### src/rtl/saida_bcd.sv
// Display stage: captures the write-back value on `out`, converts it to BCD with a
// serial double-dabble engine and drives four active-low 7-segment displays.
// Optional signed display is enabled by defining SAIDA_NEGATIVE_SIGN_EN.
module saida_bcd #(
    parameter int CONV_BITS = 14
) (
    input  logic        clock,
    input  logic        reset,
    input  logic        out,
    input  logic [31:0] valorsaida,
    output logic [3:0]  milhares,
    output logic [3:0]  centenas,
    output logic [3:0]  dezenas,
    output logic [3:0]  unidades,
    output logic [6:0]  d1,
    output logic [6:0]  d2,
    output logic [6:0]  d3,
    output logic [6:0]  d4,
    output logic        busy,
    output logic        done
);

    localparam int                CNT_W     = $clog2(CONV_BITS + 1);
    localparam logic [CNT_W-1:0]  LAST_STEP = CNT_W'(CONV_BITS - 1);
    localparam logic [6:0]        SEG_DASH  = 7'b0111111;
    localparam logic [6:0]        SEG_ZERO  = 7'b1000000;

    typedef enum logic [1:0] {IDLE, CONV, DONE} state_t;

    state_t                 state_q, state_d;
    logic                   pend_q, pend_d;
    logic [31:0]            pend_val_q, pend_val_d;
    logic [CNT_W-1:0]       step_q, step_d;
    logic [15:0]            bcd_q, bcd_d;
    logic [CONV_BITS-1:0]   bin_q, bin_d;
    logic                   ovf_q, ovf_d;
    logic                   neg_q, neg_d;
    logic [15:0]            dig_q, dig_d;
    logic [27:0]            seg_q, seg_d;
    logic                   done_q, done_d;
    logic                   start;
    logic [31:0]            start_val;
    logic [CONV_BITS+1:0]   start_cls;

    function automatic logic [6:0] seg7(input logic [3:0] digit);
        case (digit)
            4'd0:    return 7'b1000000;
            4'd1:    return 7'b1111001;
            4'd2:    return 7'b0100100;
            4'd3:    return 7'b0110000;
            4'd4:    return 7'b0011001;
            4'd5:    return 7'b0010010;
            4'd6:    return 7'b0000010;
            4'd7:    return 7'b1111000;
            4'd8:    return 7'b0000000;
            4'd9:    return 7'b0010000;
            default: return SEG_DASH;
        endcase
    endfunction

    function automatic logic [15:0] add3(input logic [15:0] bcd);
        logic [15:0] r;
        r = bcd;
        for (int i = 0; i < 4; i++) begin
            if (r[4*i +: 4] >= 4'd5) r[4*i +: 4] = r[4*i +: 4] + 4'd3;
        end
        return r;
    endfunction

    // Returns {overflow, negative, low CONV_BITS of magnitude}.
    function automatic logic [CONV_BITS+1:0] classify(input logic [31:0] v);
        logic        neg;
        logic        ovf;
        logic [31:0] mag;
`ifdef SAIDA_NEGATIVE_SIGN_EN
        neg = v[31];
        mag = neg ? (32'd0 - v) : v;
        ovf = neg ? (mag > 32'd999) : (mag > 32'd9999);
`else
        neg = 1'b0;
        mag = v;
        ovf = (mag > 32'd9999);
`endif
        return {ovf, neg, mag[CONV_BITS-1:0]};
    endfunction

    // A strobe in DONE is newer than anything pending, so it wins.
    always_comb begin
        start     = 1'b0;
        start_val = valorsaida;
        case (state_q)
            IDLE: start = out;
            DONE: begin
                start     = out | pend_q;
                start_val = out ? valorsaida : pend_val_q;
            end
            default: ;
        endcase
        start_cls = classify(start_val);
    end

    always_ff @(posedge clock or posedge reset) begin
        if (reset) begin
            state_q <= IDLE;
            pend_q  <= 1'b0;
            done_q  <= 1'b0;
            dig_q   <= 16'h0000;
            seg_q   <= {4{SEG_ZERO}};
        end else begin
            state_q <= state_d;
            pend_q  <= pend_d;
            done_q  <= done_d;
            dig_q   <= dig_d;
            seg_q   <= seg_d;
        end
    end

    always_ff @(posedge clock) begin
        pend_val_q <= pend_val_d;
        step_q     <= step_d;
        bcd_q      <= bcd_d;
        bin_q      <= bin_d;
        ovf_q      <= ovf_d;
        neg_q      <= neg_d;
    end

    always_comb begin
        state_d = state_q;
        case (state_q)
            IDLE:    if (start) state_d = CONV;
            CONV:    if (step_q == LAST_STEP) state_d = DONE;
            DONE:    state_d = start ? CONV : IDLE;
            default: state_d = IDLE;
        endcase
    end

    always_comb begin
        busy     = (state_q != IDLE);
        done     = done_q;
        milhares = dig_q[15:12];
        centenas = dig_q[11:8];
        dezenas  = dig_q[7:4];
        unidades = dig_q[3:0];
        d1       = seg_q[27:21];
        d2       = seg_q[20:14];
        d3       = seg_q[13:7];
        d4       = seg_q[6:0];
    end

    always_comb begin
        pend_d     = pend_q;
        pend_val_d = pend_val_q;
        step_d     = step_q;
        bcd_d      = bcd_q;
        bin_d      = bin_q;
        ovf_d      = ovf_q;
        neg_d      = neg_q;
        dig_d      = dig_q;
        seg_d      = seg_q;
        done_d     = 1'b0;

        if (start) begin
            ovf_d  = start_cls[CONV_BITS+1];
            neg_d  = start_cls[CONV_BITS];
            bin_d  = start_cls[CONV_BITS-1:0];
            bcd_d  = 16'h0000;
            step_d = '0;
        end else if (state_q == CONV) begin
            {bcd_d, bin_d} = {add3(bcd_q), bin_q} << 1;
            step_d         = step_q + 1'b1;
        end

        if (state_q == CONV && out) begin
            pend_d     = 1'b1;
            pend_val_d = valorsaida;
        end else if (state_q == DONE) begin
            pend_d = 1'b0;
        end

        if (state_q == DONE) begin
            done_d = 1'b1;
            if (ovf_q) begin
                dig_d = 16'hFFFF;
                seg_d = {4{SEG_DASH}};
            end else if (neg_q) begin
                dig_d = {4'hA, bcd_q[11:0]};
                seg_d = {SEG_DASH, seg7(bcd_q[11:8]), seg7(bcd_q[7:4]), seg7(bcd_q[3:0])};
            end else begin
                dig_d = bcd_q;
                seg_d = {seg7(bcd_q[15:12]), seg7(bcd_q[11:8]), seg7(bcd_q[7:4]), seg7(bcd_q[3:0])};
            end
        end
    end

endmodule

### config.mk
export PLATFORM = ihp-sg13g2
export DESIGN_NAME = saida_bcd
export DESIGN_NICKNAME = d
export VERILOG_FILES = /design/src/rtl/saida_bcd.sv
export SDC_FILE = /design/constraint.sdc
export NUM_CORES = 1
export LEC_CHECK = 0
export BUFFER_PORTS_ARGS = -buffer_cell sg13g2_buf_4
export CAP_MARGIN = 20
export CORE_UTILIZATION = 46
export DETAILED_ROUTE_END_ITERATION = 6
export PLACE_DENSITY = 0.67
export SYNTH_ARGS = -nofsm -noshare
export SYNTH_HDL_FRONTEND = slang
export SYNTH_SLANG_ARGS = --single-unit
### constraint.sdc
create_clock -name clock -period 1.9 [get_ports clock]
set_input_delay 0.19 -clock clock [delete_from_list [all_inputs] [get_ports clock]]
set_output_delay 0.19 -clock clock [all_outputs]
set_load 0.005 [all_outputs]
# ---- Word level (Yosys, flattened, before mapping)
# Memories as Yosys holds them, arrays and structs flattened. A register that Yosys moved wholly into a read port is not among the register bits.
# Cells that the tools add are included.
dict set report totals {
  ff_bits 115
  mem_bits_ro 448
  inputBits 35
  out_inout_bits 46
  word_cells 62
  mem_count 4
}
dict set report op_classes {
  add_sub_neg 5
  order_cmp 5
  n_eq_ne 5
  muxes 26
  bitwise_logic 1
  reduce_logical 6
}
# name words width rd rd_clocked_by_memory_dff wr line
set mem_list {}
lappend mem_list {{(no name shown)} 16 7 1 1 0 46} ;# case (digit)
lappend mem_list {{(no name shown)} 16 7 1 1 0 46}
lappend mem_list {{(no name shown)} 16 7 1 1 0 46}
lappend mem_list {{(no name shown)} 16 7 1 1 0 46}
# op n
set ops {}
lappend ops {{2-to-1 mux 32 bit} 2}
lappend ops {{2-to-1 mux 4 bit} 11}
lappend ops {{greater-than comparator 32 x 14 -> 1 bit, second input constant} 1}
lappend ops {{2-to-1 mux 14 bit} 2}
lappend ops {{2-to-1 mux 28 bit} 1}
lappend ops {{>= comparator 4 x 3 -> 1 bit, second input constant} 4}
lappend ops {{2-to-1 mux 16 bit} 1}
lappend ops {{adder 4 x 2 -> 4 bit, second input constant} 3}
lappend ops {{one-hot mux 2 bit (3 select lines)} 1}
lappend ops {{nonzero test 2 bit} 3}
lappend ops {{adder 4 x 1 -> 4 bit, second input constant} 1}
lappend ops {{== test 4 bit, second input constant} 1}
lappend ops {{2-to-1 mux 1 bit} 4}
lappend ops {{2-to-1 mux 2 bit} 2}
lappend ops {{!= test 2 bit, second input constant} 2}
lappend ops {{adder 3 x 2 -> 3 bit, second input constant} 1}
lappend ops {{2-to-1 mux 3 bit} 1}
lappend ops {{== test 2 x 1 -> 1 bit, second input constant} 1}
lappend ops {{== test 2 bit, second input constant} 1}
lappend ops {{logical NOT 2 bit} 1}
lappend ops {{one-hot mux 1 bit (2 select lines)} 1}
lappend ops {{AND reduction 2 bit} 1}
lappend ops {{logical AND 1 bit} 1}
lappend ops {{bitwise OR 1 bit} 1}

# ---- Depth between registers and ports, before layout
# Gate-level depths: netlist (run 1).
dict set report logic_depth {
  ltp_word 4
  ltp_mapped 10
  depth_no_buf 7
}

# ---- Worst setup path after synthesis (run 1)
# Ideal clock, no wire load.
dict set report synth_path {
  kind {register to register}
  start {register state_q[0]}
  end {register with a tool-made name}
  arrival_time_ns 1.311
  t_required_ns 1.781
  path_slack_ns 0.470
  stages_incl_launch_ff 11
  n_path_buf 4
  synth_period_minus_slack_ns 1.430
  cell_sequence {dfrbpq_1 -> buf_16 -> nand3b_1 -> and3_1 -> buf_4 -> a221oi_1 -> buf_2 -> and2_1 -> buf_1 -> mux2_1 -> or2_1}
}
# item line
set synth_rtl {}
lappend synth_rtl {{start, declared} 30} ;# state_t state_q, state_d;
lappend synth_rtl {{start signal, assigned} 110} ;# state_q <= state_d;

==> metrics, run 1 <==
status complete, but fails checks; failing checks fanout limit; maximum vdd ir drop between 20 and 25 mV; setup violators final 0; NetSw 3.17 mW; Synth Cell Area 0.0120 mm2; DRT iter0 DRCs approximately 250; Max Freq around 0.61 GHz; share of the synthesized area in the top cell type between 50 and 60%; Mapped Cells 657; Worst slew margin between 80 and 90%; antenna violations before repair 0; # IOs 81; Metal4 usage in global routing 0.0461%; tap cells 0; global route hottest layer Metal2; H-Tree Depth 5; setup ws final approximately 260 ps; grt ovf 0; worst skew pair latency roughly 380 ps; clock sinks between 100 and 150; # rows 42; part of the power in registers ~49%; Clock power frac approximately 28%; Tcrit/Tclk final between 80% and 90%; WL final about 20,000 um; die width 196 um; Synth area leaders dfrbpq_1 59%, o21ai_1 8.3%, mux2_1 7.6%; CP Class reg -> reg; Area Growth Syn to Fin 28.3%; Cell Int Power 9.89 mW; endpoints failing hold 0; post-route ant nets 0; post-layout min period approximately 1600 ps; Yosys cell types 37; most common cell after layout, fill and taps aside dfrbpq_1; Vias/cell between 5 and 6; register area share after synthesis 58.6%; Slew Limit Fails 0; Logic pwr share 24.0%; Avg Cell Area, Syn approximately 18 um2; Fillers between 1,000 and 1,500; dpl hpwl ~15,000 um; drc violations 0; routed vias approximately 5,100; DR WL/cell 22.3 um; CP Data Required Time 2140 ps; # nets final 919; Die ar. slightly below 0.04 mm2; commonest non-fill, non-tap cells in the layout 143 x dfrbpq_1, 110 x o21ai_1, 95 x tiehi; Die H roughly 200 um; Placed Area 0.0137 mm2; vias in the first global route ~5,000; clock-pin transition on the worst setup and hold timing paths approximately 30 ps; first-pass GRT wire length between 30,000 and 40,000 um; GPL Wtd Cong between 0.5 and 0.6; leading area contributor after synthesis dfrbpq_1; GRT Metal3 Usage 11.1%; Worst setup SP type flip-flop; Final TNS setup 0 ps; Design Area, Final about 0.015 mm2; leak pwr between 700 and 800 nW; Total GRT Usage 7.10%; proportion of layout cells with a drive suffix above 1 15.4%; TritonCTS clock tree built; switch share ~24%; CTS root buffer buf_8; Metal2 usage around 18%; n_diodes 0; Max Cap Viol 0; Yosys warnings 1; RSZ-0062 raised after global routing false; Worst-Margin Slew between 400 and 500 ps; Cell Pwr Density about 850 mW/mm2; crit path max fanout 8; TritonCTS buffer count 49; pin count of the biggest net entering global routing 17; Clock Path Buffers 3; pins over their fanout limit 1; first drt pass iteration count 4; core area 0.0255 mm2; port buffer count 80; Initial Util 46.9%; Post-CTS Setup Bufs 0; Yosys reg bits approximately 140; clk_skew between 20 and 25 ps; pre-CTS setup slack ~280 ps; Hold Crit Class in -> reg; CP Capture Type flip-flop; Critical Path AT roughly 1900 ps
## power by group through the flow
stage	clock network (mW)	logic, mW	registers (mW)
after floorplan	0	2.45	6.15
after global placement	0	3.02	6.34
after detailed placement	0	3.12	6.37
after CTS	3.64	3.14	6.34
after global routing	3.80	3.52	6.44
final	3.60	3.13	6.33
## cell families (layout without fill, tap and decap cells)
group,Yosys count,after routing,synth area share (%)
multiplexers,50,50,7.59
AO/OA/AOI/OAI,157,157,12.6
AND/OR/NAND/NOR,165,165,12.1
XOR/XNOR,10,10,1.21
flip-flops,143,143,58.6
buffers and inverters,131,277,7.83
other,1,95,0.0607
## worst paths after layout
check	start	end	slack, ps	cells past startpoint
setup / recovery	state_q[1]	flip-flop	260	7
hold / removal	valorsaida[22]	pend_val_q[22]	20	2
setup reg to reg	state_q[1]	flip-flop	260	7
hold reg to reg	seg_q[4]	seg_q[4]	300	2
max in group asynchronous	reset	seg_q[18]	1330	4
min in group asynchronous	reset	seg_q[7]	120	2
## worst max-delay path: stages, from the launching register on
cell and delay (ps):
dfrbpq_1 250, nand2b_1 180, and3_1 260, buf_1 210
a22oi_1 250, nand2b_1 150, o21ai_1 100, nor2b_1 110
## layer usage
metal,up-vias,wire [um]
Metal1,2690,-
Metal2,2303,10700
Metal3,105,8760
Metal4,0,517
Metal5,-,0
## cell usage after synthesis, drive strengths merged
library cell / instances
a21o: 2
a21oi: 16
a221oi: 6
a22oi: 23
and2: 10
and3: 2
buf: 57
dfrbpq: 143
inv: 74
mux2: 50
nand2: 43
nand2b: 8
nand3: 12
nand3b: 3
nand4: 7
nor2: 43
nor2b: 7
nor3: 4
nor4: 12
o21ai: 110
or2: 8
or3: 1
or4: 5
tiehi: 1
xnor2: 8
xor2: 2
## through the flow
| stage | hold slack (ps) | cells | power (mW) | util, % |
|---|---|---|---|---|
| global route | 1.35 | 897 | 13.8 | 60.1 |
| finish | 21.4 | 897 | 13.1 | 60.1 |
| floorplan | 266 | 751 | 8.60 | - |
| detailed placement | 294 | 827 | 9.50 | 53.5 |
| global placement | 292 | 827 | 9.36 | 53.5 |
| CTS | 5.46 | 891 | 13.1 | 59.7 |
## timing repair
item / 4_1_cts / 5_1_grt
endpoints found under the setup margin: 0 / 0
hold buffers: 0 / 6
gates resized for setup: 0 / 0
endpoints found under the hold margin: 0 / 6
## final cells by class
type                       count  area [um2]  share of cell area, %
multi-input combinational    382        4010                   26.1
sequential                   143        7010                   45.7
inverter                      74         405                   2.64
tie                           95         689                   4.49
clock inverter                15        81.6                  0.532
timing repair buffer         139        1650                   10.7
clock buffer                  49        1500                   9.80
Note: power is estimated with default switching activity, not from simulation.
==> run 2: changes to the inputs <==
Settings changed: HOLD_SLACK_MARGIN set to 0.12.
==> run 2 against run 1 <==
- the run still ends with fanout limit unresolved
- sequential share of layout area shrank 1.3 points
- combinational power rose by 1%
- critical path depth did not move
- cell count is 3.0% higher
- die area unchanged
- core utilization is 1.7 points higher
- design area is 2.9% higher
- non-clock buffer count up 27
- total power grew 0.32%
- clock skew decreased by 0.70 ps
- register-to-register slack barely moved
- highest routed layer unchanged
- critical path type unchanged
- clock power about the same
==> metrics, run 2 (same netlist as run 1, synthesis figures left out) <==
Total GRT Usage around 7.3%; core area between 0.02 and 0.03 mm2; clock sinks between 100 and 150; Worst R2R Start state_q[1]; WL final ~20,000 um; WP depth 7; final std cells w/o fill slightly above 900; Die H approximately 200 um; Tcrit/Tclk final between 80% and 90%; most used cell, CP nand2b_1; cell family with most CP delay simple AND/OR/NAND/NOR gates; clock-pin transition on the worst setup and hold timing paths 20 ps; worst skew pair latency roughly 380 ps; Critical Path AT 1870 ps; # IOs 81; Slew Limit Fails 0; vias in the first global route roughly 5,200; Design Area, Final approximately 0.016 mm2; DR WL/cell roughly 22 um; clk_skew 20.4 ps; CP cell instances nand2b_1 > and3_1 > buf_1 > a22oi_1 > nand2b_1 > o21ai_1 > nor2b_1; Clock Path Buffers 3; Area Growth Syn to Fin 32.0%; Worst slew margin approximately 84%; pins over their fanout limit 1; RSZ-0062 raised after global routing false; Vias/cell 5.62; # nets final 946; post-layout min period 1630 ps; CP Data Required Time roughly 2100 ps; maximum vdd ir drop 20.6 mV; Cell Pwr Density slightly above 800 mW/mm2; end of the worst hold path pend_q; failing checks fanout limit; dpl hpwl 15,000 um; post-route ant nets 0; Worst R2R Setup Slack 270 ps; endpoints failing hold 0; status complete, but fails checks; CP Capture Type flip-flop; drc violations 0; CP Class reg -> reg; Hold Crit Class in -> reg; die width 196 um; proportion of layout cells with a drive suffix above 1 between 10% and 20%; pin count of the biggest net entering global routing 17; crit path max fanout 8; Worst-Margin Slew about 400 ps; slowest stage cell, crit path and3_1; Initial Util 46.9%; # rows 42; Hold Path Cell Cnt 3; GPL Wtd Cong about 0.52; slowest stage delay, CP between 200 and 300 ps; Worst setup SP type flip-flop; antenna violations before repair 0; CTS root buffer buf_8; most common cell after layout, fill and taps aside dfrbpq_1; routed vias just over 5,000; minimum hold slack 175 ps; n_diodes 0; first drt pass iteration count 4; tap cells 0; TritonCTS clock tree built; grt ovf 0; Hold Crit Start out; Die ar. just under 0.04 mm2; worst r2r path cells 7; commonest non-fill, non-tap cells in the layout 143 x dfrbpq_1, 110 x o21ai_1, 95 x tiehi; DRT iter0 DRCs approximately 260; placed insts between 800 and 900; TritonCTS buffer count 49; H-Tree Depth 5; setup violators final 0; Max Freq 0.612 GHz; port buffer count 80; Placed Area 0.0137 mm2; Final TNS setup 0 ps; CP bufs+invs 1; first-pass GRT wire length approximately 33,000 um; Max Cap Viol 0; leak pwr ~730 nW
run 2: cell types whose count changed in the layout (fill, tap and decap cells not counted), sizes merged:
cell and delta:
dlygate4sd3 +27
run 2: power by group:
group,switching (mW),internal [mW]
Sequential,0.481,5.85
Clock,1.08,2.52
Combinational,1.61,1.56
Total,3.18,9.92
run 2: worst max-delay path by stage:
stage,from,end,slack (ps)
global placement,state_q[1],flip-flop,360
finish,state_q[1],flip-flop,270
detailed placement,state_q[1],flip-flop,280
global route,state_q[1],flip-flop,140
CTS,state_q[1],flip-flop,290
floorplan,state_q[0],flip-flop,470
run 2: layout make-up:
class / count / area, um2
Tie cell: 95 / 689
Inverter: 74 / 405
Sequential cell: 143 / 7010
Clock buffer: 49 / 1500
Timing Repair Buffer: 166 / 2090
Clock inverter: 15 / 81.6
Fill cell: 1265 / 9750
Multi-Input combinational cell: 382 / 4010
run 2: timing repair:
| item | CTS | global route |
|---|---|---|
| setup buffers | 0 | 0 |
| gates resized for setup | 0 | 0 |
| hold buffers | 33 | 0 |
| hold endpoints to repair | 47 | 0 |
run 2: per-layer routing:
layer	up-vias	wire length (um)	GRT usage, %
Metal5	-	0	0
Metal4	0	528	0.0461
Metal3	115	8670	10.9
Metal2	2336	11200	19.0
Metal1	2744	-	-
run 2: metrics by stage:
step / power (mW) / setup slack, ps / utilization (%)
5_1_grt: 13.8 / 137 / 61.8
6_report: 13.1 / 267 / 61.8
3_5_place_dp: 9.50 / 279 / 53.5
3_3_place_gp: 9.36 / 365 / 53.5
4_1_cts: 13.2 / 290 / 61.8
2_1_floorplan: 8.60 / 470 / -
run 2: worst min-delay path: stages:
cell     delay, ps
buf_4           70
nand2_1        160
o21ai_1         80
==> run 3: changes to the inputs <==
Settings changed: ABC_AREA set to 1, MAX_ROUTING_LAYER set to Metal4, PLACE_DENSITY 0.67 to 0.68.
==> run 3 against run 2 <==
- the flow still finishes with violations (fanout limit)
- sequential cell count unchanged
- sequential power decreased by 12%
- area after synthesis shrank 3.8%
- total power down 12%
- largest power group unchanged
- synthesized cell count increased by 5.6%
- routed wire length shrank 2.1%
==> metrics, run 3 <==
RSZ-0062 raised after global routing false; WL final approximately 20,000 um; Mapped Cells between 600 and 700; Final TNS setup 0 ps; port buffer count 80; CP Class reg -> reg; pins over their fanout limit 1; Critical Path AT roughly 1700 ps; post-layout min period 1430 ps; Vias/cell about 5.2; Clock Path Buffers 3; worst skew pair latency about 380 ps; CP Capture Type flip-flop; Avg Cell Area, Syn approximately 17 um2; PostCTS Resize Cnt 0; proportion of layout cells with a drive suffix above 1 between 10% and 20%; core area 0.0244 mm2; Area Growth Syn to Fin 35.4%; Cell Pwr Density approximately 740 mW/mm2; status complete, but fails checks; CP Data Required Time approximately 2200 ps; final std cells w/o fill 983; maximum vdd ir drop 9.51 mV; Hold Crit Class in -> reg; clk_skew approximately 28 ps; Initial Util 47.1%; Total GRT Usage 10.4%; most common cell after layout, fill and taps aside inv_1; Max Cap Viol 0; first-pass GRT wire length around 33,000 um; failing checks fanout limit; Die ar. roughly 0.037 mm2; endpoints failing hold 0; Yosys reg bits roughly 140; pin count of the biggest net entering global routing 17; Placed Area roughly 0.013 mm2; clock sinks around 140; post-route ant nets 0; DR WL/cell 20.3 um; Worst setup SP type flip-flop; Slew Limit Fails 0; Clock power frac between 30% and 40%; antenna violations before repair 0; Post-CTS Setup Bufs 0; n_diodes 0; part of the power in registers 48.4%; slowest stage delay, CP between 200 and 250 ps; register area share after synthesis about three fifths; drc violations 0; clock-pin transition on the worst setup and hold timing paths ~20 ps; Yosys cell types 31; Synth Cell Area 0.0115 mm2; grt ovf 0; dpl hpwl approximately 15,000 um; TritonCTS buffer count between 40 and 50; routed vias just over 5,000; Synth area leaders dfrbpq_1 61%, nand2_1 8.0%, inv_1 6.3%; H-Tree Depth 5; NetSw roughly 2.8 mW; Logic pwr share 20.3%; Worst-Margin Slew about 280 ps; GPL Wtd Cong 0.674; share of the synthesized area in the top cell type around 61%; vias in the first global route about 5,400; leading area contributor after synthesis dfrbpq_1; leak pwr slightly below 700 nW; Post-synth top flop dfrbpq_1; Design Area, Final roughly 0.016 mm2; switch share 24.2%; synth cell count leaders 143 x dfrbpq_1, 133 x inv_1, 127 x nand2_1; setup violators final 0; CP cell instances nand2_2 > a21oi_2 > nor2_2 > buf_1 > nand2_1 > nor2b_2 > inv_2 > nor2_1 > nor2_2 > nand2b_1 > nand2_1; TritonCTS clock tree built; die width 193 um; DRT iter0 DRCs 208; Die H about 190 um; slowest stage cell, crit path dfrbpq_1; count leader, synth dfrbpq_1; first drt pass iteration count 4; commonest non-fill, non-tap cells in the layout 148 x inv_1, 143 x dfrbpq_1, 127 x nand2_1; # IOs 81; Worst slew margin roughly 90%; Yosys warnings 1; tap cells 0; Max Freq about 0.7 GHz; placed insts about 890; # rows ~40; # nets final ~1,000; crit path max fanout 8; CTS root buffer buf_8; Tcrit/Tclk final between 70% and 80%; cts hold-fix bufs 32; Cell Int Power 8.71 mW; minimum hold slack around 140 ps
## run 3: cell count changes in the layout (fill, tap and decap cells not counted), sizes merged, moves of 7 or more
cell	previous run	this run
nor4	12	5
a22oi	23	46
nand3	12	26
nor3	4	13
and2	10	3
buf	182	171
o21ai	110	61
mux2	50	9
inv	89	158
nand2	43	132
## run 3: cell type report
cell class | instances | area [um2]
tie | 95 | 689
inverter | 143 | 800
multi-input combinational | 383 | 3480
sequential | 143 | 7010
timing repair buffer | 155 | 2010
clock inverter | 15 | 81.6
clock buffer | 49 | 1500
fill | 1174 | 8830
## run 3: logic make-up (layout without fill, tap and decap cells)
kind of cell              Yosys count  in the layout  share of synthesized area, %
AOI/OAI and AO/OA                 127            127                          10.9
buffers and inverters             167            362                          8.79
and+or+nand+nor                   243            243                          17.4
other                               1             95                        0.0631
muxes                               9              9                          1.42
xor gates and xnor gates            4              4                         0.505
DFF                               143            143                          60.9
## run 3: through the flow
step	utilization (%)	worst slack [ps]	power, mW
after global routing	63.8	382	12.1
after CTS	63.8	463	11.5
after floorplan	-	663	7.27
final	63.8	466	11.5
after detailed placement	55.1	426	7.86
after global placement	55.1	484	7.75
## run 3: routing by layer
layer | routed length [um] | vias to the layer above | GRT usage [%]
Metal1 | - | 2793 | -
Metal2 | 11100 | 2241 | 19.2
Metal3 | 8420 | 75 | 11.4
Metal4 | 434 | 0 | 0.251
Metal5 | 0 | - | -
## run 3: path summary, 6_finish.rpt
path / cells after the start / from / slack, ps / end
min in group asynchronous: 3 / reset / 530 / seg_q[14]
max in group asynchronous: 5 / reset / 860 / seg_q[22]
hold / removal: 3 / out / 140 / pend_q
hold reg to reg: 1 / flip-flop / 250 / seg_q[6]
setup / recovery: 11 / state_q[1] / 470 / flip-flop
setup reg to reg: 11 / state_q[1] / 470 / flip-flop
## run 3: critical path, delay by kind of cell (launching register included)
| kind | cells | cell delay (ps) |
|---|---|---|
| flip-flops | 1 | 210 |
| buffers and inverters | 2 | 220 |
| AO/OA/AOI/OAI | 1 | 170 |
| AND/OR/NAND/NOR | 8 | 750 |
## run 3: power by group through the flow
stage,combinational (mW),clock [mW],sequential (mW)
2_1_floorplan,1.75,0,5.51
3_3_place_gp,2.17,0,5.58
3_5_place_dp,2.27,0,5.59
4_1_cts,2.33,3.65,5.57
5_1_grt,2.65,3.81,5.63
6_report,2.33,3.59,5.56
